==> config.mk <==
export PLATFORM = ihp-sg13g2
export DESIGN_NAME = uart_tx_arbiter
export DESIGN_NICKNAME = d
export VERILOG_FILES = /design/src/rtl/uart_tx_arbiter.sv
export SDC_FILE = /design/constraint.sdc
export NUM_CORES = 1
export LEC_CHECK = 0
export BUFFER_PORTS_ARGS = -buffer_cell sg13g2_buf_4
export CAP_MARGIN = 40
export CELL_PAD_IN_SITES_DETAIL_PLACEMENT = 1
export CELL_PAD_IN_SITES_GLOBAL_PLACEMENT = 2
export CORE_MARGIN = 20
export CORE_UTILIZATION = 32
export DETAILED_ROUTE_END_ITERATION = 8
export HOLD_SLACK_MARGIN = 0.03
export PLACE_DENSITY = 0.88
export SLEW_MARGIN = 15
export SYNTH_ARGS = -nofsm -noshare
export SYNTH_HDL_FRONTEND = slang
export SYNTH_SLANG_ARGS = --single-unit
==> constraint.sdc <==
create_clock -name clk -period 1.35 [get_ports clk]
set_input_delay 0.2025 -clock clk [delete_from_list [all_inputs] [get_ports clk]]
set_output_delay 0.2025 -clock clk [all_outputs]
set_load 0.005 [all_outputs]
==> src/rtl/uart_tx_arbiter.sv <==
// uart_tx_arbiter
//   Round-robin arbiter sharing one UART transmitter among NUM_REQ requesters.
//   Per frame: latch the winner's payload, pulse tx_start, wait for tx_done,
//   then pulse ack to the winner. All outputs are registered.
//
// Ports
//   clk       system clock, rising edge
//   rst       asynchronous active-low reset
//   req       per-requester frame request (level)
//   req_data  packed payloads, requester i at [i*DATA_W +: DATA_W]
//   ack       one-cycle completion pulse to the owner
//   gnt       one-hot owner, held from START through ACK
//   busy      high whenever not IDLE
//   tx_start  one-cycle start pulse to the transmitter
//   din       latched payload, stable from START until the next START
//   tx_done   frame-complete from the transmitter (pulse or level)
//   err       one-cycle watchdog timeout pulse
//
// Build option
//   UART_ARB_TIMEOUT_EN  builds the WAIT watchdog (TIMEOUT_CYC cycles).
//                        Undefined: no watchdog, err is constant 0.
//
// state   | meaning
// --------+---------------------------------------------------------
// S_IDLE  | no owner; pick a round-robin winner when any req is set
// S_START | tx_start pulse; tx_done ignored (may be stale)
// S_WAIT  | waiting for tx_done (or watchdog expiry)
// S_ACK   | ack pulse to owner; pointer moves past owner
module uart_tx_arbiter #(
  parameter int NUM_REQ     = 4,
  parameter int DATA_W      = 3,
  parameter int TIMEOUT_CYC = 4096
) (
  input  logic                       clk,
  input  logic                       rst,
  input  logic [NUM_REQ-1:0]         req,
  input  logic [NUM_REQ*DATA_W-1:0]  req_data,
  output logic [NUM_REQ-1:0]         ack,
  output logic [NUM_REQ-1:0]         gnt,
  output logic                       busy,
  output logic                       tx_start,
  output logic [DATA_W-1:0]          din,
  input  logic                       tx_done,
  output logic                       err
);

  localparam int IDX_W = (NUM_REQ > 1) ? $clog2(NUM_REQ) : 1;

  typedef enum logic [1:0] {S_IDLE, S_START, S_WAIT, S_ACK} state_t;

  state_t              state, state_nxt;
  logic [IDX_W-1:0]    ptr, ptr_nxt;
  logic [IDX_W-1:0]    owner, owner_nxt, owner_inc;
  logic [IDX_W-1:0]    win;
  logic                win_vld;
  logic                timeout;
  logic                wdog_tc;
  logic [NUM_REQ-1:0]  gnt_nxt, ack_nxt;
  logic [DATA_W-1:0]   din_nxt;
  logic                busy_nxt, tx_start_nxt, err_nxt;
  logic [DATA_W-1:0]   data_arr [NUM_REQ];
  int                  idx;

  always_comb begin
    for (int i = 0; i < NUM_REQ; i++) begin
      data_arr[i] = req_data[i*DATA_W +: DATA_W];
    end
  end

  // First set request at or above ptr, wrapping around.
  always_comb begin
    win     = '0;
    win_vld = 1'b0;
    idx     = 0;
    for (int k = 0; k < NUM_REQ; k++) begin
      idx = (int'(ptr) + k) % NUM_REQ;
      if (!win_vld && req[IDX_W'(idx)]) begin
        win     = IDX_W'(idx);
        win_vld = 1'b1;
      end
    end
  end

  assign owner_inc = (owner == IDX_W'(NUM_REQ - 1)) ? '0 : owner + 1'b1;

`ifdef UART_ARB_TIMEOUT_EN
  localparam int WD_W = (TIMEOUT_CYC > 2) ? $clog2(TIMEOUT_CYC) : 1;
  logic [WD_W-1:0] wdog;

  // Loaded during START so the first WAIT cycle holds TIMEOUT_CYC-1;
  // reaching zero without tx_done means TIMEOUT_CYC-1 WAIT cycles elapsed.
  assign wdog_tc = (wdog == '0);

  always_ff @(posedge clk or negedge rst) begin
    if (!rst) begin
      wdog <= '0;
    end else if (state == S_START) begin
      wdog <= WD_W'(TIMEOUT_CYC - 1);
    end else if (state == S_WAIT && !wdog_tc) begin
      wdog <= wdog - 1'b1;
    end
  end
`else
  assign wdog_tc = 1'b0;
`endif

  always_ff @(posedge clk or negedge rst) begin
    if (!rst) begin
      state    <= S_IDLE;
      ptr      <= '0;
      owner    <= '0;
      gnt      <= '0;
      ack      <= '0;
      din      <= '0;
      busy     <= 1'b0;
      tx_start <= 1'b0;
      err      <= 1'b0;
    end else begin
      state    <= state_nxt;
      ptr      <= ptr_nxt;
      owner    <= owner_nxt;
      gnt      <= gnt_nxt;
      ack      <= ack_nxt;
      din      <= din_nxt;
      busy     <= busy_nxt;
      tx_start <= tx_start_nxt;
      err      <= err_nxt;
    end
  end

  always_comb begin
    state_nxt = state;
    timeout   = 1'b0;
    case (state)
      S_IDLE:  if (win_vld) state_nxt = S_START;
      S_START: state_nxt = S_WAIT;
      S_WAIT: begin
        if (tx_done) begin
          state_nxt = S_ACK;
        end else if (wdog_tc) begin
          state_nxt = S_IDLE;
          timeout   = 1'b1;
        end
      end
      S_ACK:   state_nxt = S_IDLE;
      default: state_nxt = S_IDLE;
    endcase
  end

  // Outputs are decoded from the next state so they appear registered
  // in the same cycle the FSM enters the corresponding state.
  always_comb begin
    gnt_nxt   = gnt;
    din_nxt   = din;
    owner_nxt = owner;
    ptr_nxt   = ptr;
    ack_nxt   = '0;
    if (state == S_IDLE && state_nxt == S_START) begin
      gnt_nxt   = NUM_REQ'(1) << win;
      din_nxt   = data_arr[win];
      owner_nxt = win;
    end else if (state_nxt == S_IDLE) begin
      gnt_nxt = '0;
    end
    if (state_nxt == S_ACK) ack_nxt = gnt;
    if (state == S_ACK || timeout) ptr_nxt = owner_inc;
    tx_start_nxt = (state_nxt == S_START);
    busy_nxt     = (state_nxt != S_IDLE);
    err_nxt      = timeout;
  end

endmodule

==> ihp-sg13g2_excerpts/config.mk <==
# From ihp-sg13g2/config.mk (excerpt)
# The design's config.mk overrides what is set with ?=.
export DONT_USE_CELLS += \
sg13g2_lgcp_1 \
sg13g2_sighold \
sg13g2_slgcp_1 \
sg13g2_dfrbp_2
export IO_PLACER_V ?= Metal2
export IO_PLACER_H ?= Metal3
export MIN_ROUTING_LAYER    ?= Metal2
export MAX_ROUTING_LAYER    ?= Metal5
==> ihp-sg13g2_excerpts/tech.lef <==
# From ihp-sg13g2/lef/sg13g2_tech.lef (excerpt)
LAYER Metal2
  TYPE ROUTING ;
  DIRECTION VERTICAL ;
  PITCH 0.48 ;
  WIDTH 0.20 ;
END Metal2
LAYER Metal3
  TYPE ROUTING ;
  DIRECTION HORIZONTAL ;
  PITCH 0.42 ;
  WIDTH 0.20 ;
END Metal3
LAYER Metal4
  TYPE ROUTING ;
  DIRECTION VERTICAL ;
  PITCH 0.48 ;
  WIDTH 0.20 ;
END Metal4
LAYER Metal5
  TYPE ROUTING ;
  DIRECTION HORIZONTAL ;
  PITCH 0.42 ;
  WIDTH 0.20 ;
END Metal5
# From ihp-sg13g2/lef/sg13g2_stdcell.lef (excerpt)
SITE CoreSite
  CLASS CORE ;
  SIZE 0.48 BY 3.78 ;
END CoreSite
==> ihp-sg13g2_excerpts/setRC.tcl <==
# From ihp-sg13g2/setRC.tcl (excerpt)
# kohm/um and pF/um, for estimates until the routed wires are extracted.
set_layer_rc -layer Metal2 -resistance 2.53519E-03 -capacitance 1.69121E-04
set_layer_rc -layer Metal3 -resistance 1.54329E-03 -capacitance 1.82832E-04
set_layer_rc -layer Metal4 -resistance 6.31424E-04 -capacitance 1.66454E-04
set_layer_rc -layer Metal5 -resistance 6.84051E-04 -capacitance 8.57431E-05
set_wire_rc -signal -resistance 2.07259E-03 -capacitance 1.73072E-04
set_wire_rc -clock -resistance 2.48603E-03 -capacitance 1.44812E-04
==> ihp-sg13g2_excerpts/cells.lib <==
/* An excerpt, not the whole library; the values are those that the flow read. Cells: for some kinds
   of gate, the type with the most instances after synthesis of the first run. Some cells of the
   worst setup path after layout of the first run are included. Delay tables are given for some arcs
   of that path, cut to the rows and columns near its slews and loads. Of an arc's conditions, only
   those that set its delay on the path are kept. The other tables are samples, cut to their first
   index points. Other cells, attributes and tables are omitted. */
/* ihp-sg13g2/lib/sg13g2_stdcell_typ_1p20V_25C.lib */
library (sg13g2_stdcell_typ_1p20V_25C) {
  delay_model : table_lookup;
  capacitive_load_unit (1,pf);
  leakage_power_unit : "1pW";
  time_unit : "1ns";
  voltage_unit : "1V";
  nom_temperature : 25;
  nom_voltage : 1.2;
  operating_conditions (sg13g2_stdcell_typ_1p20V_25C) {
    process : 1;
    temperature : 25;
    voltage : 1.2;
  }
  power_lut_template (POWER_7x7ds1) {
    variable_1 : input_transition_time;
    variable_2 : total_output_net_capacitance;
  }
  lu_table_template (TIMING_DELAY_7x7ds1) {
    variable_1 : input_net_transition;
    variable_2 : total_output_net_capacitance;
  }
  power_lut_template (passive_POWER_7x1ds1) {
    variable_1 : input_transition_time;
  }
  cell (sg13g2_a21oi_1) {
    area : 9.072;
    cell_leakage_power : 114.477;
    pin (Y) {
      direction : "output";
      function : "!((A1*A2)+B1)";
      max_capacitance : 0.3;
    }
    pin (A1) {
      direction : "input";
      capacitance : 0.00301392;
    }
    pin (A2) {
      direction : "input";
      capacitance : 0.00304949;
    }
    pin (B1) {
      direction : "input";
      capacitance : 0.00287829;
    }
  }
  cell (sg13g2_a221oi_1) {
    area : 14.5152;
    pin (Y) {
      direction : "output";
      function : "!((A1*A2)+(B1*B2)+C1)";
      max_capacitance : 0.3;
      timing () {
        related_pin : "B1";
        timing_sense : negative_unate;
        timing_type : combinational;
        when : "(A1 * !A2 * B2 * !C1)";
        cell_rise (TIMING_DELAY_7x7ds1) {
          index_1 ("0.0186, 0.0966, 0.174");
          index_2 ("0.001, 0.0234");
          values ( \
            "0.0954356, 0.296232", \
            "0.122105, 0.32595", \
            "0.141586, 0.351917" \
          );
        }
      }
      timing () {
        related_pin : "B2";
        timing_sense : negative_unate;
        timing_type : combinational;
        when : "(A1 * !A2 * B1 * !C1)";
        cell_rise (TIMING_DELAY_7x7ds1) {
          index_1 ("0.0186, 0.0966, 0.174");
          index_2 ("0.001, 0.0234");
          values ( \
            "0.107336, 0.3069", \
            "0.136267, 0.33759", \
            "0.157489, 0.364341" \
          );
        }
      }
    }
    pin (A1) {
      direction : "input";
      capacitance : 0.00296655;
    }
    pin (A2) {
      direction : "input";
      capacitance : 0.00300247;
    }
    pin (B1) {
      direction : "input";
      capacitance : 0.00292453;
    }
    pin (B2) {
      direction : "input";
      capacitance : 0.00302059;
    }
    pin (C1) {
      direction : "input";
      capacitance : 0.0028559;
    }
  }
  cell (sg13g2_and2_1) {
    area : 9.072;
    cell_leakage_power : 137.61;
    pin (X) {
      direction : "output";
      function : "(A*B)";
      max_capacitance : 0.3;
    }
    pin (A) {
      direction : "input";
      capacitance : 0.00254256;
    }
    pin (B) {
      direction : "input";
      capacitance : 0.00253612;
    }
  }
  cell (sg13g2_buf_2) {
    area : 9.072;
    pin (X) {
      direction : "output";
      function : "A";
      max_capacitance : 0.6;
      timing () {
        related_pin : "A";
        timing_sense : positive_unate;
        timing_type : combinational;
        cell_rise (TIMING_DELAY_7x7ds1) {
          index_1 ("0.174, 0.3294");
          index_2 ("0.001, 0.0468");
          values ( \
            "0.117733, 0.190429", \
            "0.152792, 0.229717" \
          );
        }
      }
    }
    pin (A) {
      direction : "input";
      capacitance : 0.00261926;
    }
  }
  cell (sg13g2_dfrbpq_1) {
    area : 48.9888;
    cell_leakage_power : 510.516;
    pin (Q) {
      direction : "output";
      function : "IQ";
      max_capacitance : 0.3;
      timing () {
        related_pin : "CLK";
        timing_sense : non_unate;
        timing_type : rising_edge;
        cell_rise (TIMING_DELAY_7x7ds1) {
          index_1 ("0.0186, 0.0966, 0.174");
          index_2 ("0.0234, 0.039, 0.0648");
          values ( \
            "0.221556, 0.264872, 0.336742", \
            "0.259702, 0.303134, 0.374646", \
            "0.28525, 0.328671, 0.400172" \
          );
        }
      }
    }
    pin (CLK) {
      direction : "input";
      capacitance : 0.00276968;
      internal_power () {
        rise_power (passive_POWER_7x1ds1) {
          index_1 ("0.0186, 0.0966, 0.174");
          values ( \
            "0.0110468, 0.0106605, 0.0106869" \
          );
        }
      }
    }
    pin (D) {
      direction : "input";
      capacitance : 0.00141962;
    }
    pin (RESET_B) {
      direction : "input";
      capacitance : 0.00508666;
    }
    ff (IQ,IQN) {
      clear : "RESET_B'";
      clocked_on : "CLK";
      next_state : "D";
    }
  }
  cell (sg13g2_nand2_1) {
    area : 7.2576;
    cell_leakage_power : 81.2456;
    pin (Y) {
      direction : "output";
      function : "!(A*B)";
      max_capacitance : 0.3;
    }
    pin (A) {
      direction : "input";
      capacitance : 0.00288593;
    }
    pin (B) {
      direction : "input";
      capacitance : 0.00297812;
    }
  }
  cell (sg13g2_nand2_2) {
    area : 10.8864;
    pin (Y) {
      direction : "output";
      function : "!(A*B)";
      max_capacitance : 0.6;
      timing () {
        related_pin : "B";
        timing_sense : negative_unate;
        timing_type : combinational;
        cell_fall (TIMING_DELAY_7x7ds1) {
          index_1 ("0.0966, 0.174, 0.3294");
          index_2 ("0.001, 0.0468, 0.078");
          values ( \
            "0.0573555, 0.170153, 0.237361", \
            "0.0707263, 0.201703, 0.271956", \
            "0.0874377, 0.253501, 0.332187" \
          );
        }
      }
    }
    pin (A) {
      direction : "input";
      capacitance : 0.00559162;
    }
    pin (B) {
      direction : "input";
      capacitance : 0.00571313;
    }
  }
  cell (sg13g2_o21ai_1) {
    area : 9.072;
    cell_leakage_power : 126.64;
    pin (Y) {
      direction : "output";
      function : "!((A1+A2)*B1)";
      max_capacitance : 0.3;
      timing () {
        related_pin : "A1";
        timing_sense : negative_unate;
        timing_type : combinational;
        cell_fall (TIMING_DELAY_7x7ds1) {
          index_1 ("0.0186, 0.0966");
          index_2 ("0.001, 0.0234");
          values ( \
            "0.0463427, 0.141384", \
            "0.0732122, 0.176555" \
          );
        }
      }
      internal_power () {
        related_pin : "B1";
        rise_power (POWER_7x7ds1) {
          index_1 ("0.0186, 0.0966, 0.174");
          index_2 ("0.001, 0.0234");
          values ( \
            "0.00172614, 0.00224959", \
            "0.00156982, 0.00200902", \
            "0.00172095, 0.00186158" \
          );
        }
      }
    }
    pin (A1) {
      direction : "input";
      capacitance : 0.00337155;
    }
    pin (A2) {
      direction : "input";
      capacitance : 0.0033406;
    }
    pin (B1) {
      direction : "input";
      capacitance : 0.00320963;
    }
  }
  cell (sg13g2_or3_1) {
    area : 12.7008;
    pin (X) {
      direction : "output";
      function : "(A+B+C)";
      max_capacitance : 0.3;
      timing () {
        related_pin : "C";
        timing_sense : positive_unate;
        timing_type : combinational;
        cell_rise (TIMING_DELAY_7x7ds1) {
          index_1 ("0.0966, 0.174");
          index_2 ("0.001, 0.0234, 0.039");
          values ( \
            "0.0926472, 0.159668, 0.203109", \
            "0.11542, 0.183625, 0.2273" \
          );
        }
      }
    }
    pin (A) {
      direction : "input";
      capacitance : 0.00259423;
    }
    pin (B) {
      direction : "input";
      capacitance : 0.00252763;
    }
    pin (C) {
      direction : "input";
      capacitance : 0.00240308;
    }
  }
}
Cells and area after synthesis of the first run, for the excerpt's cell types
Cells by type: dfrbpq_1 (number 19, total area 930.8 um^2); o21ai_1 (number 13, total area 117.9 um^2); nand2_1 (number 9, total area 65.3 um^2); and2_1 (number 8, total area 72.6 um^2); a21oi_1 (number 5, total area 45.4 um^2); a221oi_1 (number 4, total area 58.1 um^2); or3_1 (number 3, total area 38.1 um^2); nand2_2 (number 1, total area 10.9 um^2); buf_2 (number 1, total area 9.1 um^2); other types (17) (number 34, total area 341.1 um^2); total (number 97, total area 1689.2 um^2).

Cell delays on the worst setup path of the routed design of the first run
Loads are pin plus wire capacitance. Wire resistance can move a delay away from a plain table lookup.

Path kind: register to register. Launch clock arrival: 0.1855 ns.

Arc by arc: dfrbpq_1 (timing arc CLK->Q, edges rise->rise, input wire delay 0.0000 ns, input transition 0.0389 ns, load 0.0281 pF, arc delay 0.2442 ns, output arrival 0.4297 ns); nand2_2 (timing arc B->Y, edges rise->fall, input wire delay 0.0007 ns, input transition 0.1198 ns, load 0.0083 pF, arc delay 0.0801 ns, output arrival 0.5105 ns); a221oi_1 (timing arc B1->Y, edges fall->rise, input wire delay 0.0001 ns, input transition 0.0459 ns, load 0.0178 pF, arc delay 0.2558 ns, output arrival 0.7664 ns); buf_2 (timing arc A->X, edges rise->rise, input wire delay 0.0002 ns, input transition 0.2778 ns, load 0.0307 pF, arc delay 0.1900 ns, output arrival 0.9566 ns); o21ai_1 (timing arc A1->Y, edges rise->fall, input wire delay 0.0003 ns, input transition 0.0778 ns, load 0.0036 pF, arc delay 0.0786 ns, output arrival 1.0355 ns); a221oi_1 (timing arc B2->Y, edges fall->rise, input wire delay 0.0000 ns, input transition 0.0509 ns, load 0.0039 pF, arc delay 0.1450 ns, output arrival 1.1805 ns); or3_1 (timing arc C->X, edges rise->rise, input wire delay 0.0000 ns, input transition 0.1175 ns, load 0.0024 pF, arc delay 0.1030 ns, output arrival 1.2835 ns).

Arrival time: 1.2836 ns. Required time: 1.4211 ns. Slack: 0.1375 ns.

==> results.tsv, run 1 <==
stage	metric	value	unit
routing	post-route Metal2 wirelength	1737	um
finish	Ant. Diodes	0	
logic_synthesis	Yosys reg bits	19	
floorplanning	Initial Util	34.25	%
logic_synthesis	Cell variety after synth	26	
worst_setup_path	worst-path cell chain	nand2_2, a221oi_1, buf_2, o21ai_1, a221oi_1, or3_1	
timing	fmax	824.7	MHz
timing	Max Slew Vio Count	0	
logic_synthesis	top post-synthesis cells by area	dfrbpq_1 (55%), o21ai_1 (7.0%), nand3b_1 (4.5%), and2_1 (4.3%), nand2_1 (3.9%)	
clock_tree	clk slew on worst S/H paths	40	ps
logic_synthesis	Syn Std Cell Area	0.001689	sq mm
global_route	first-pass GRT wire length	5918	um
worst_setup_path	startpoint types	flop	
timing	final setup vio count	0	
clock_tree	H-tree depth	2	
timing	clock skew	3.022	ps
timing	Period minus WS final	1212	ps
global_route	total grt overflow	0	
routing	DR vias	827	
timing	setup ws final	137.5	ps
floorplanning	Tap Cells	0	
logic_synthesis	Synth Instances	97	
floorplanning	number of placement rows	18	
global_route	GR Util Metal2	10.41	%
floorplanning	CORE AREA	0.004932	sq mm
clock_tree	number of setup buffers added after CTS	0	
global_route	Metal3 usage	7.386	%
clock_tree	CTS sink cnt	19	
clock_tree	CTS tree	done	
logic_synthesis	Yosys Warn Count	1	
worst_setup_path	Critical path buffers and inverters	1	
finish	fin nets	161	
routing	DR DRC count	0	
timing	Max-Slew Margin vs Limit	88.92	%
timing	period utilization	89.81	%
logic_synthesis	post-synth top area share	55.10	%
floorplanning	Die Y	112.7	um
floorplanning	die width	112.7	um
timing	Worst-Margin Slew	277.9	ps
routing	Initial DRT Pass Iterations	4	
routing	Wirelength per Cell	25.72	um
clock_tree	CTS hold repair buffers	0	
floorplanning	IO Count	33	
worst_setup_path	Slowest cell on crit path	a221oi_1	
finish	fraction of layout cells with a size suffix above 1	29.08	%
global_route	GRT Overall Usage	4.358	%
worst_setup_path	critical path's largest stage delay	260	ps
worst_setup_path	CP Class	flop to flop	
power_and_ir_drop	maximum vdd drop	0.002594	V
routing	post-route ant nets	0	
floorplanning	die area	0.01269	sq mm
hold_path	Hold Crit Class	input port to async pin	
placement	placed cells	135	
worst_setup_path	CP delay by family, top	compound AO/OA/AOI/OAI gates	
placement	IO buf count	31	
placement	DP HPWL	3076	um
logic_synthesis	Synth area leader	dfrbpq_1	
job	maximum capacitance violations	0	
global_route	Metal4 Resource Use GR	0	%
worst_setup_path	Req. time, crit path	1420	ps
timing	endpoints failing hold	0	
global_route	busiest grt layer	Metal2	
routing	DR WL Metal3	1831	um
outcome	status	complete, no violations	
global_route	initial antenna violation count	0	
logic_synthesis	Mapped Nets	116	
finish	fin util	45.99	%
power_and_ir_drop	overall power	2.053	mW
finish	final non-filler cell area	0.002268	sq mm
finish	Post-Layout Cell Count	141	
power_and_ir_drop	PwrDens	905.3	mW/mm^2
timing	Setup TNS	0	ps
logic_synthesis	Synth Flop Type	dfrbpq_1	
logic_synthesis	syn avg cell area	17.41	sq um
finish	Syn-to-layout area delta	34.26	%
global_route	largest net degree at the start of global routing	9	
routing	Metal4 WL	57	um
clock_tree	CTS resizes	0	
placement	GPL Wtd Cong	0.5182	
routing	vias per std cell	5.865	
global_route	vias in the first global route	904	
clock_tree	Clock Path Buffers	2	
clock_tree	CTS buffer count	5	
timing	RSZ-0062 raised after global routing	false	
timing	pins over their fanout limit	0	
routing	DRT iter0 DRCs	23	
clock_tree	worst skew pair latency	190	ps
routing	Routed WL	3626	um
worst_setup_path	Top cell by count, worst path	a221oi_1	
worst_setup_path	Arrival @ worst endpoint	1280	ps
timing	hold slack final	223.6	ps
logic_synthesis	sequential element share of the synthesized area	55.10	%
worst_setup_path	crit path capture type	flop	
power_and_ir_drop	Leak	167.3	nW
worst_setup_path	maximum fanout along the worst path	8	
placement	Post-DP Area	0.002190	sq mm
clock_tree	CTS root buf	buf_4	
placement	pre-CTS WS	111.9	ps
metal layers:
metal   up-vias  part of all wire [%]
Metal2      374                    48
Metal4        0                   1.6
Metal5        -                     0
Metal3       17                    50
Metal1      436                     -
worst paths after layout:
| kind | from | to | slack, ps | cells past startpoint |
|---|---|---|---|---|
| max | ptr[1] | din[1] | 140 | 6 |
| min | rst | ptr[1] | 220 | 1 |
| max reg2reg | ptr[1] | din[1] | 140 | 6 |
| min reg2reg | gnt[3] | ack[3] | 290 | 1 |
| max in group asynchronous | rst | din[1] | 850 | 2 |
| min in group clk | req[3] | busy | 260 | 3 |
cells in the mapped netlist (2+ instances only):
| master | count |
|---|---|
| xor2_1 | 2 |
| nand2_1 | 9 |
| inv_1 | 5 |
| nand3b_1 | 6 |
| nor2_1 | 4 |
| and2_1 | 8 |
| o21ai_1 | 13 |
| nand2b_1 | 3 |
| or3_1 | 3 |
| a21o_1 | 2 |
| dfrbpq_1 | 19 |
| a21oi_1 | 5 |
| nor2b_1 | 2 |
| a221oi_1 | 4 |
report_power, final:
| group | internal, mW | total [mW] | switching [mW] |
|---|---|---|---|
| clock | 0.138 | 0.257 | 0.119 |
| sequential | 1.06 | 1.16 | 0.101 |
| combinational | 0.337 | 0.641 | 0.304 |
| total | 1.53 | 2.05 | 0.523 |
cell families (layout without fill, tap and decap cells):
kind of cell	Yosys count	after routing	synth area share [%]
and+or+nand+nor	41	41	23.20
AOI/OAI and AO/OA	25	25	15.47
DFF	19	19	55.10
buffers and inverters	8	52	3.008
xor gates and xnor gates	2	2	1.719
other	1	1	0.4296
muxes	1	1	1.074
flip-flops by register name, indices dropped and copies added (netlist names):
register	flops
din	3
ptr	2
owner	2
ack	4
state	2
busy	1
gnt	4
tx_start	1
final cells by class:
type,count,area (sq um)
repair buffers,40,517.1
clock buffers,5,72.58
fillers,350,2664
multi-input cells,69,700.4
flip-flops and latches,19,930.8
clock inverters,1,5.443
inverters,6,34.47
tie cells,1,7.258
placed cells by master (no fill, tap or decap):
cell type / instances
or3_1: 3
nand2b_2: 1
buf_2: 1
buf_4: 36
nand2_1: 9
xor2_1: 2
dfrbpq_1: 19
or2_1: 1
o21ai_1: 13
nor4_1: 1
tielo: 1
nand3_1: 1
a221oi_1: 4
inv_1: 6
nand3b_1: 6
nand2b_1: 3
nor2_1: 4
nand4_1: 1
nor2b_1: 2
inv_2: 1
and2_1: 8
nand2_2: 1
a21oi_1: 5
a21oi_2: 1
buf_1: 8
mux2_1: 1
a21o_1: 2
No activity file was read; power rests on OpenSTA's default activity.
==> inputs of run 2 (changes only) <==
GPL_TIMING_DRIVEN = 0   (was default)
==> run 2 against run 1 <==
Effect of this change:
- register-to-register slack about the same
- maximum frequency up 1.1%
- largest power group unchanged
- clock skew down 0.78 ps
==> results.tsv, run 2 (same netlist as run 1, synthesis figures left out) <==
stage	metric	value	unit	change
floorplanning	die area	0.01269	sq mm	unchanged
global_route	first-pass GRT wire length	5983	um	+1.1%
routing	DR DRC count	0		unchanged
timing	RSZ-0062 raised after global routing	false		
floorplanning	number of placement rows	18		unchanged
finish	fin nets	161		unchanged
worst_setup_path	worst reg-to-reg path cell count	7		+1
power_and_ir_drop	overall power	2.049	mW	-0.21%
worst_setup_path	startpoint types	flop		
worst_setup_path	maximum fanout along the worst path	8		unchanged
worst_setup_path	Critical R2R Launch	ptr[0]		
power_and_ir_drop	Reg power frac	56.4	%	about the same
worst_setup_path	crit path capture type	flop		
routing	Metal4 WL	30	um	-47%
timing	fmax	833.9	MHz	+1.1%
floorplanning	Initial Util	34.25	%	unchanged
worst_setup_path	critical path's largest stage delay	230	ps	-30 ps
timing	final setup vio count	0		unchanged
worst_setup_path	Req. time, crit path	1420	ps	about the same
timing	Max-Slew Margin vs Limit	84.55	%	-4.4 points
finish	top flop regs	ack: 4 flops, gnt: 4 flops, din: 3 flops		
global_route	GRT Overall Usage	4.490	%	+0.13 points
hold_path	Hold Crit Class	input port to flop		
clock_tree	worst skew pair latency	180	ps	about the same
power_and_ir_drop	Pint	1.531	mW	about the same
routing	DR WL Metal3	1841	um	+0.55%
finish	Ant. Diodes	0		unchanged
worst_setup_path	crit path from	ptr[0]		
global_route	largest net degree at the start of global routing	9		unchanged
worst_setup_path	Worst setup endpoint	din[0]		
power_and_ir_drop	Psw	0.5178	mW	-1.1%
routing	post-route ant nets	0		unchanged
clock_tree	clk slew on worst S/H paths	40	ps	about the same
clock_tree	CTS tree	done		
worst_setup_path	worst-path cell chain	inv_1, a221oi_1, buf_2, buf_2, o21ai_1, a221oi_1, or3_1		
global_route	vias in the first global route	878		-2.9%
global_route	total grt overflow	0		unchanged
placement	placed cells	132		-2.2%
floorplanning	Tap Cells	0		unchanged
routing	DR vias	788		-4.7%
power_and_ir_drop	maximum vdd drop	0.003478	V	+34%
timing	Period minus WS final	1199	ps	-13.34 ps
routing	DRT iter0 DRCs	21		-8.7%
routing	vias per std cell	5.589		-4.7%
timing	endpoints failing hold	0		unchanged
outcome	status	complete, no violations		
finish	fillers	345		-1.4%
placement	Post-DP Area	0.002168	sq mm	-0.99%
timing	Worst-Margin Slew	387.5	ps	+109.6 ps
worst_setup_path	cell depth of the worst setup path	7		+1
worst_setup_path	Slowest cell on crit path	dfrbpq_1		
floorplanning	CORE AREA	0.004932	sq mm	unchanged
finish	most frequent cells in the layout	buf_4 (37), dfrbpq_1 (18), o21ai_1 (13)		
placement	IO buf count	31		unchanged
worst_setup_path	critical register-to-register path endpoint	din[0]		
power_and_ir_drop	Clk pwr share	12.5	%	about the same
timing	setup ws final	150.8	ps	+13.34 ps
clock_tree	CTS sink cnt	19		unchanged
floorplanning	Die Y	112.7	um	unchanged
timing	pins over their fanout limit	0		unchanged
floorplanning	die width	112.7	um	unchanged
finish	fraction of layout cells with a size suffix above 1	31.21	%	+2.1 points
routing	post-route Metal2 wirelength	1916	um	+10%
placement	GPL Wtd Cong	0.5313		+2.5%
floorplanning	IO Count	33		unchanged
worst_setup_path	CP Class	flop to flop		
placement	pre-CTS WS	-105.4	ps	-217.3 ps
finish	final non-filler cell area	0.002279	sq mm	+0.48%
power_and_ir_drop	PwrDens	899.1	mW/mm^2	-0.69%
timing	clock skew	2.243	ps	-0.7788 ps
finish	Syn-to-layout area delta	34.91	%	
placement	DP HPWL	3088	um	+0.39%
clock_tree	CTS root buf	buf_4		
power_and_ir_drop	sw frac	25.27	%	-0.22 points
clock_tree	H-tree depth	2		unchanged
worst_setup_path	R2R Setup Slk	150	ps	about the same
clock_tree	Clock Path Buffers	2		unchanged
clock_tree	CTS buffer count	5		unchanged
global_route	initial antenna violation count	0		unchanged
routing	Routed WL	3788	um	+4.5%
routing	Wirelength per Cell	26.87	um	+4.5%
worst_setup_path	CP delay by family, top	compound AO/OA/AOI/OAI gates		
worst_setup_path	Critical path buffers and inverters	3		+2
timing	period utilization	88.83	%	-0.99 points
power_and_ir_drop	Gate power share	31.1	%	about the same
finish	Post-Layout Cell Count	141		unchanged
job	maximum capacitance violations	0		unchanged
finish	most common cell after layout, fill and taps aside	buf_4		
worst_setup_path	Arrival @ worst endpoint	1270	ps	about the same
timing	Max Slew Vio Count	0		unchanged
power_and_ir_drop	Leak	166.8	nW	-0.27%
clock_tree	CTS hold repair buffers	0		unchanged
routing	Initial DRT Pass Iterations	4		unchanged
[run 2: final cells by class]
class / instances / area, sq um / share of cell area, %
Sequential cell: 19 / 932.6 / 40.92
Clock inverter: 1 / 5.443 / 0.2389
Inverter: 6 / 34.47 / 1.513
Buffer: 2 / 16.33 / 0.7166
Timing Repair Buffer: 38 / 509.8 / 22.37
Clock buffer: 5 / 72.58 / 3.185
Tie cell: 1 / 7.258 / 0.3185
Multi-Input combinational cell: 69 / 700.4 / 30.73
[run 2: worst min path at each step]
stage                 start      to  cells past startpoint
floorplan            gnt[0]  ack[0]                      1
global placement     gnt[0]  ack[0]                      1
detailed placement   gnt[0]  ack[0]                      1
CTS                  req[3]    busy                      3
global route        tx_done  ack[1]                      4
finish               req[3]    busy                      3
[run 2: worst reg2reg max path: cells and delay by family (launching register included)]
kind / cells / stage delay, ps
AOI/OAI and AO/OA: 3 / 450
buffers and inverters: 3 / 310
DFF: 1 / 230
and+or+nand+nor: 1 / 110
[run 2: power groups by stage]
stage	combinational [mW]	sequential (mW)	clock [mW]
after floorplan	0.356	1.14	0
after global routing	0.717	1.18	0.287
after global placement	0.611	1.16	0
final	0.637	1.16	0.256
after CTS	0.637	1.16	0.266
after detailed placement	0.638	1.16	0
[run 2: repair_timing]
item | 4_1_cts | 5_1_grt
gates cloned | 0 | 0
pin swaps | 1 | 1
endpoints found under the setup margin | 3 | 3
setup buffers | 1 | 2
resized for setup | 0 | 2
[run 2: layer usage]
metal / vias to the layer above / part of all wire (%) / track usage, %
Metal5: - / 0 / 0
Metal4: 0 / 0.79 / 0
Metal3: 6 / 49 / 7.501
Metal2: 342 / 51 / 10.87
Metal1: 440 / - / -
[run 2: per-stage QoR]
stage	util [%]	TNS (ps)	hold slack [ps]
2_1_floorplan	-	0	273.1
3_3_place_gp	43.38	0	282.5
3_5_place_dp	43.97	-244.8	284.6
4_1_cts	45.70	0	261.6
5_1_grt	46.21	0	283.7
6_report	46.21	0	266.2
==> inputs of run 3 (changes only) <==
CELL_PAD_IN_SITES_DETAIL_PLACEMENT = default   (was 1)
CELL_PAD_IN_SITES_GLOBAL_PLACEMENT = default   (was 2)
CORE_AREA = 20 20 83 86   (was default)
CORE_MARGIN = default   (was 20)
CORE_UTILIZATION = default   (was 32)
DIE_AREA = 0 0 103 106   (was default)
PLACE_DENSITY = 0.79   (was 0.88)
SLEW_MARGIN = default   (was 15)
==> run 3 against run 2 <==
Effect of this change:
- die area decreased by 14%
- wire length decreased by 11%
- clock skew increased by 3.8 ps
- sequential share of layout area increased by 0.49 points
- total power decreased by 3.7%
- maximum frequency decreased by 1.4%
- cell area decreased by 1.2%
- count of clock-buffer cells in the layout unchanged
- critical path depth unchanged
- first-iteration DRC count increased by 67%
- global-route usage increased by 0.14 points
==> results.tsv, run 3 (same netlist as run 1, synthesis figures left out) <==
stage	metric	value	unit	change
floorplanning	die width	103	um	-8.6%
floorplanning	number of placement rows	16		-2
clock_tree	clk slew on worst S/H paths	60	ps	+20 ps
routing	DRT iter0 DRCs	35		+67%
routing	DR vias	809		+2.7%
routing	Metal4 WL	105	um	+250%
routing	post-route ant nets	0		unchanged
job	maximum capacitance violations	0		unchanged
finish	fraction of layout cells with a size suffix above 1	31.21	%	unchanged
hold_path	Hold Crit Class	input port to flop		
finish	Post-Layout Cell Count	141		unchanged
floorplanning	die area	0.01092	sq mm	-14%
placement	placed cells	132		unchanged
floorplanning	Tap Cells	0		unchanged
power_and_ir_drop	sw frac	25.74	%	+0.48 points
finish	fin nets	161		unchanged
finish	fin util	59.66	%	+13 points
finish	Ant. Diodes	0		unchanged
placement	IO buf count	31		unchanged
clock_tree	CTS sink cnt	19		unchanged
clock_tree	CTS buffer count	5		unchanged
clock_tree	worst skew pair latency	190	ps	about the same
timing	clock skew	6.033	ps	+3.790 ps
power_and_ir_drop	Pint	1.465	mW	-4.3%
worst_setup_path	CP Class	flop to flop		
global_route	largest net degree at the start of global routing	9		unchanged
global_route	vias in the first global route	826		-5.9%
worst_setup_path	Req. time, crit path	1420	ps	about the same
routing	post-route Metal2 wirelength	1544	um	-19%
floorplanning	Initial Util	44.76	%	+11 points
clock_tree	CTS tree	done		
timing	final setup vio count	0		unchanged
worst_setup_path	Worst setup endpoint	din[1]		
global_route	initial antenna violation count	0		unchanged
timing	fmax	822.2	MHz	-1.4%
routing	Initial DRT Pass Iterations	4		unchanged
power_and_ir_drop	Gate power share	32.0	%	+0.9 points
finish	top flop regs	ack: 4 flops, gnt: 4 flops, din: 3 flops		
floorplanning	Die Y	106	um	-5.9%
placement	GPL Wtd Cong	0.5680		+6.9%
worst_setup_path	crit path from	ptr[0]		
worst_setup_path	startpoint types	flop		
worst_setup_path	crit path capture type	flop		
timing	Period minus WS final	1216	ps	+17.16 ps
timing	Max Slew Vio Count	0		unchanged
routing	Wirelength per Cell	24.04	um	-11%
power_and_ir_drop	PwrDens	876.3	mW/mm^2	-2.5%
timing	RSZ-0062 raised after global routing	false		
floorplanning	IO Count	33		unchanged
global_route	total grt overflow	0		unchanged
timing	endpoints failing hold	0		unchanged
clock_tree	CTS root buf	buf_2		
finish	Syn-to-layout area delta	33.30	%	
routing	DR DRC count	0		unchanged
routing	Routed WL	3389	um	-11%
power_and_ir_drop	maximum vdd drop	0.01073	V	+210%
timing	pins over their fanout limit	0		unchanged
power_and_ir_drop	Clk pwr share	9.6	%	-2.9 points
worst_setup_path	R2R Setup Slk	130	ps	-20 ps
global_route	GRT Overall Usage	4.633	%	+0.14 points
finish	most common cell after layout, fill and taps aside	buf_4		
finish	most frequent cells in the layout	buf_4 (32), dfrbpq_1 (18), o21ai_1 (13)		
worst_setup_path	Critical R2R Launch	ptr[0]		
clock_tree	Clock Path Buffers	2		unchanged
floorplanning	CORE AREA	0.003774	sq mm	-23%
clock_tree	H-tree depth	2		unchanged
routing	vias per std cell	5.738		+2.7%
worst_setup_path	worst reg-to-reg path cell count	7		unchanged
outcome	status	complete, no violations		
timing	Max-Slew Margin vs Limit	87.14	%	+2.6 points
placement	DP HPWL	2769	um	-10%
worst_setup_path	Arrival @ worst endpoint	1290	ps	+20 ps
routing	DR WL Metal3	1738	um	-5.6%
worst_setup_path	critical register-to-register path endpoint	din[1]		
timing	Setup TNS	0	ps	unchanged
power_and_ir_drop	Leak	109.1	nW	-35%
power_and_ir_drop	Reg power frac	58.4	%	+2.0 points
power_and_ir_drop	Psw	0.5080	mW	-1.9%
timing	period utilization	90.10	%	+1.3 points
worst_setup_path	maximum fanout along the worst path	8		unchanged
power_and_ir_drop	overall power	1.973	mW	-3.7%
global_route	first-pass GRT wire length	5371	um	-10%
timing	Worst-Margin Slew	322.5	ps	-65.00 ps
## run 3: cell count changes in the layout (fill, tap and decap cells not counted)
cell and delta:
buf_2 +5, buf_4 -5
## run 3: worst min-delay path by stage
stage / start / end / slack [ps] / cells after the start
global placement: gnt[0] / ack[0] / 280 / 1
detailed placement: gnt[2] / ack[2] / 280 / 1
CTS: req[3] / busy / 260 / 3
floorplan: gnt[0] / ack[0] / 270 / 1
global route: req[3] / busy / 260 / 3
finish: req[3] / busy / 260 / 3
## run 3: area by class of cell
| class | count | area (sq um) |
|---|---|---|
| Tie cell | 1 | 7.258 |
| Clock buffer | 5 | 45.36 |
| Multi-Input combinational cell | 69 | 700.4 |
| Fill cell | 211 | 1522 |
| Sequential cell | 19 | 932.6 |
| Clock inverter | 1 | 5.443 |
| Inverter | 6 | 34.47 |
| Buffer | 2 | 16.33 |
| Timing Repair Buffer | 38 | 509.8 |
## run 3: critical path: stages, from the launching register on
cell	delay, ps
dfrbpq_1	240
inv_1	50
a221oi_1	180
buf_2	130
buf_2	120
o21ai_1	80
a221oi_1	180
or3_1	110
## run 3: metrics by stage
step / hold WS, ps / cell area (sq um) / setup slack (ps)
2_1_floorplan: 273.1 / 1689 / 280.1
3_3_place_gp: 275.3 / 2139 / 79.36
3_5_place_dp: 278.0 / 2168 / -54.73
4_1_cts: 257.2 / 2226 / 63.49
5_1_grt: 258.3 / 2252 / 41.67
6_report: 256.3 / 2252 / 133.7
## run 3: metal layers
metal   share of wire (%)  up-vias  GRT usage [%]
Metal5                  0        -              0
Metal4                3.1        0        0.04598
Metal3                 51       19          7.571
Metal2                 46      355          11.49
Metal1                  -      435              -
## run 3: repair_timing
item | 4_1_cts | 5_1_grt
hold buffers | 0 | 0
setup endpoints to repair | 2 | 3
setup buffers | 1 | 2
pin swaps | 1 | 1
gates resized for setup | 0 | 2
## run 3: power groups by stage
| stage | clock network (mW) | registers [mW] | logic (mW) |
|---|---|---|---|
| after floorplan | 0 | 1.14 | 0.356 |
| after detailed placement | 0 | 1.16 | 0.618 |
| after global placement | 0 | 1.15 | 0.596 |
| final | 0.190 | 1.15 | 0.631 |
| after global routing | 0.221 | 1.17 | 0.707 |
| after CTS | 0.196 | 1.15 | 0.622 |
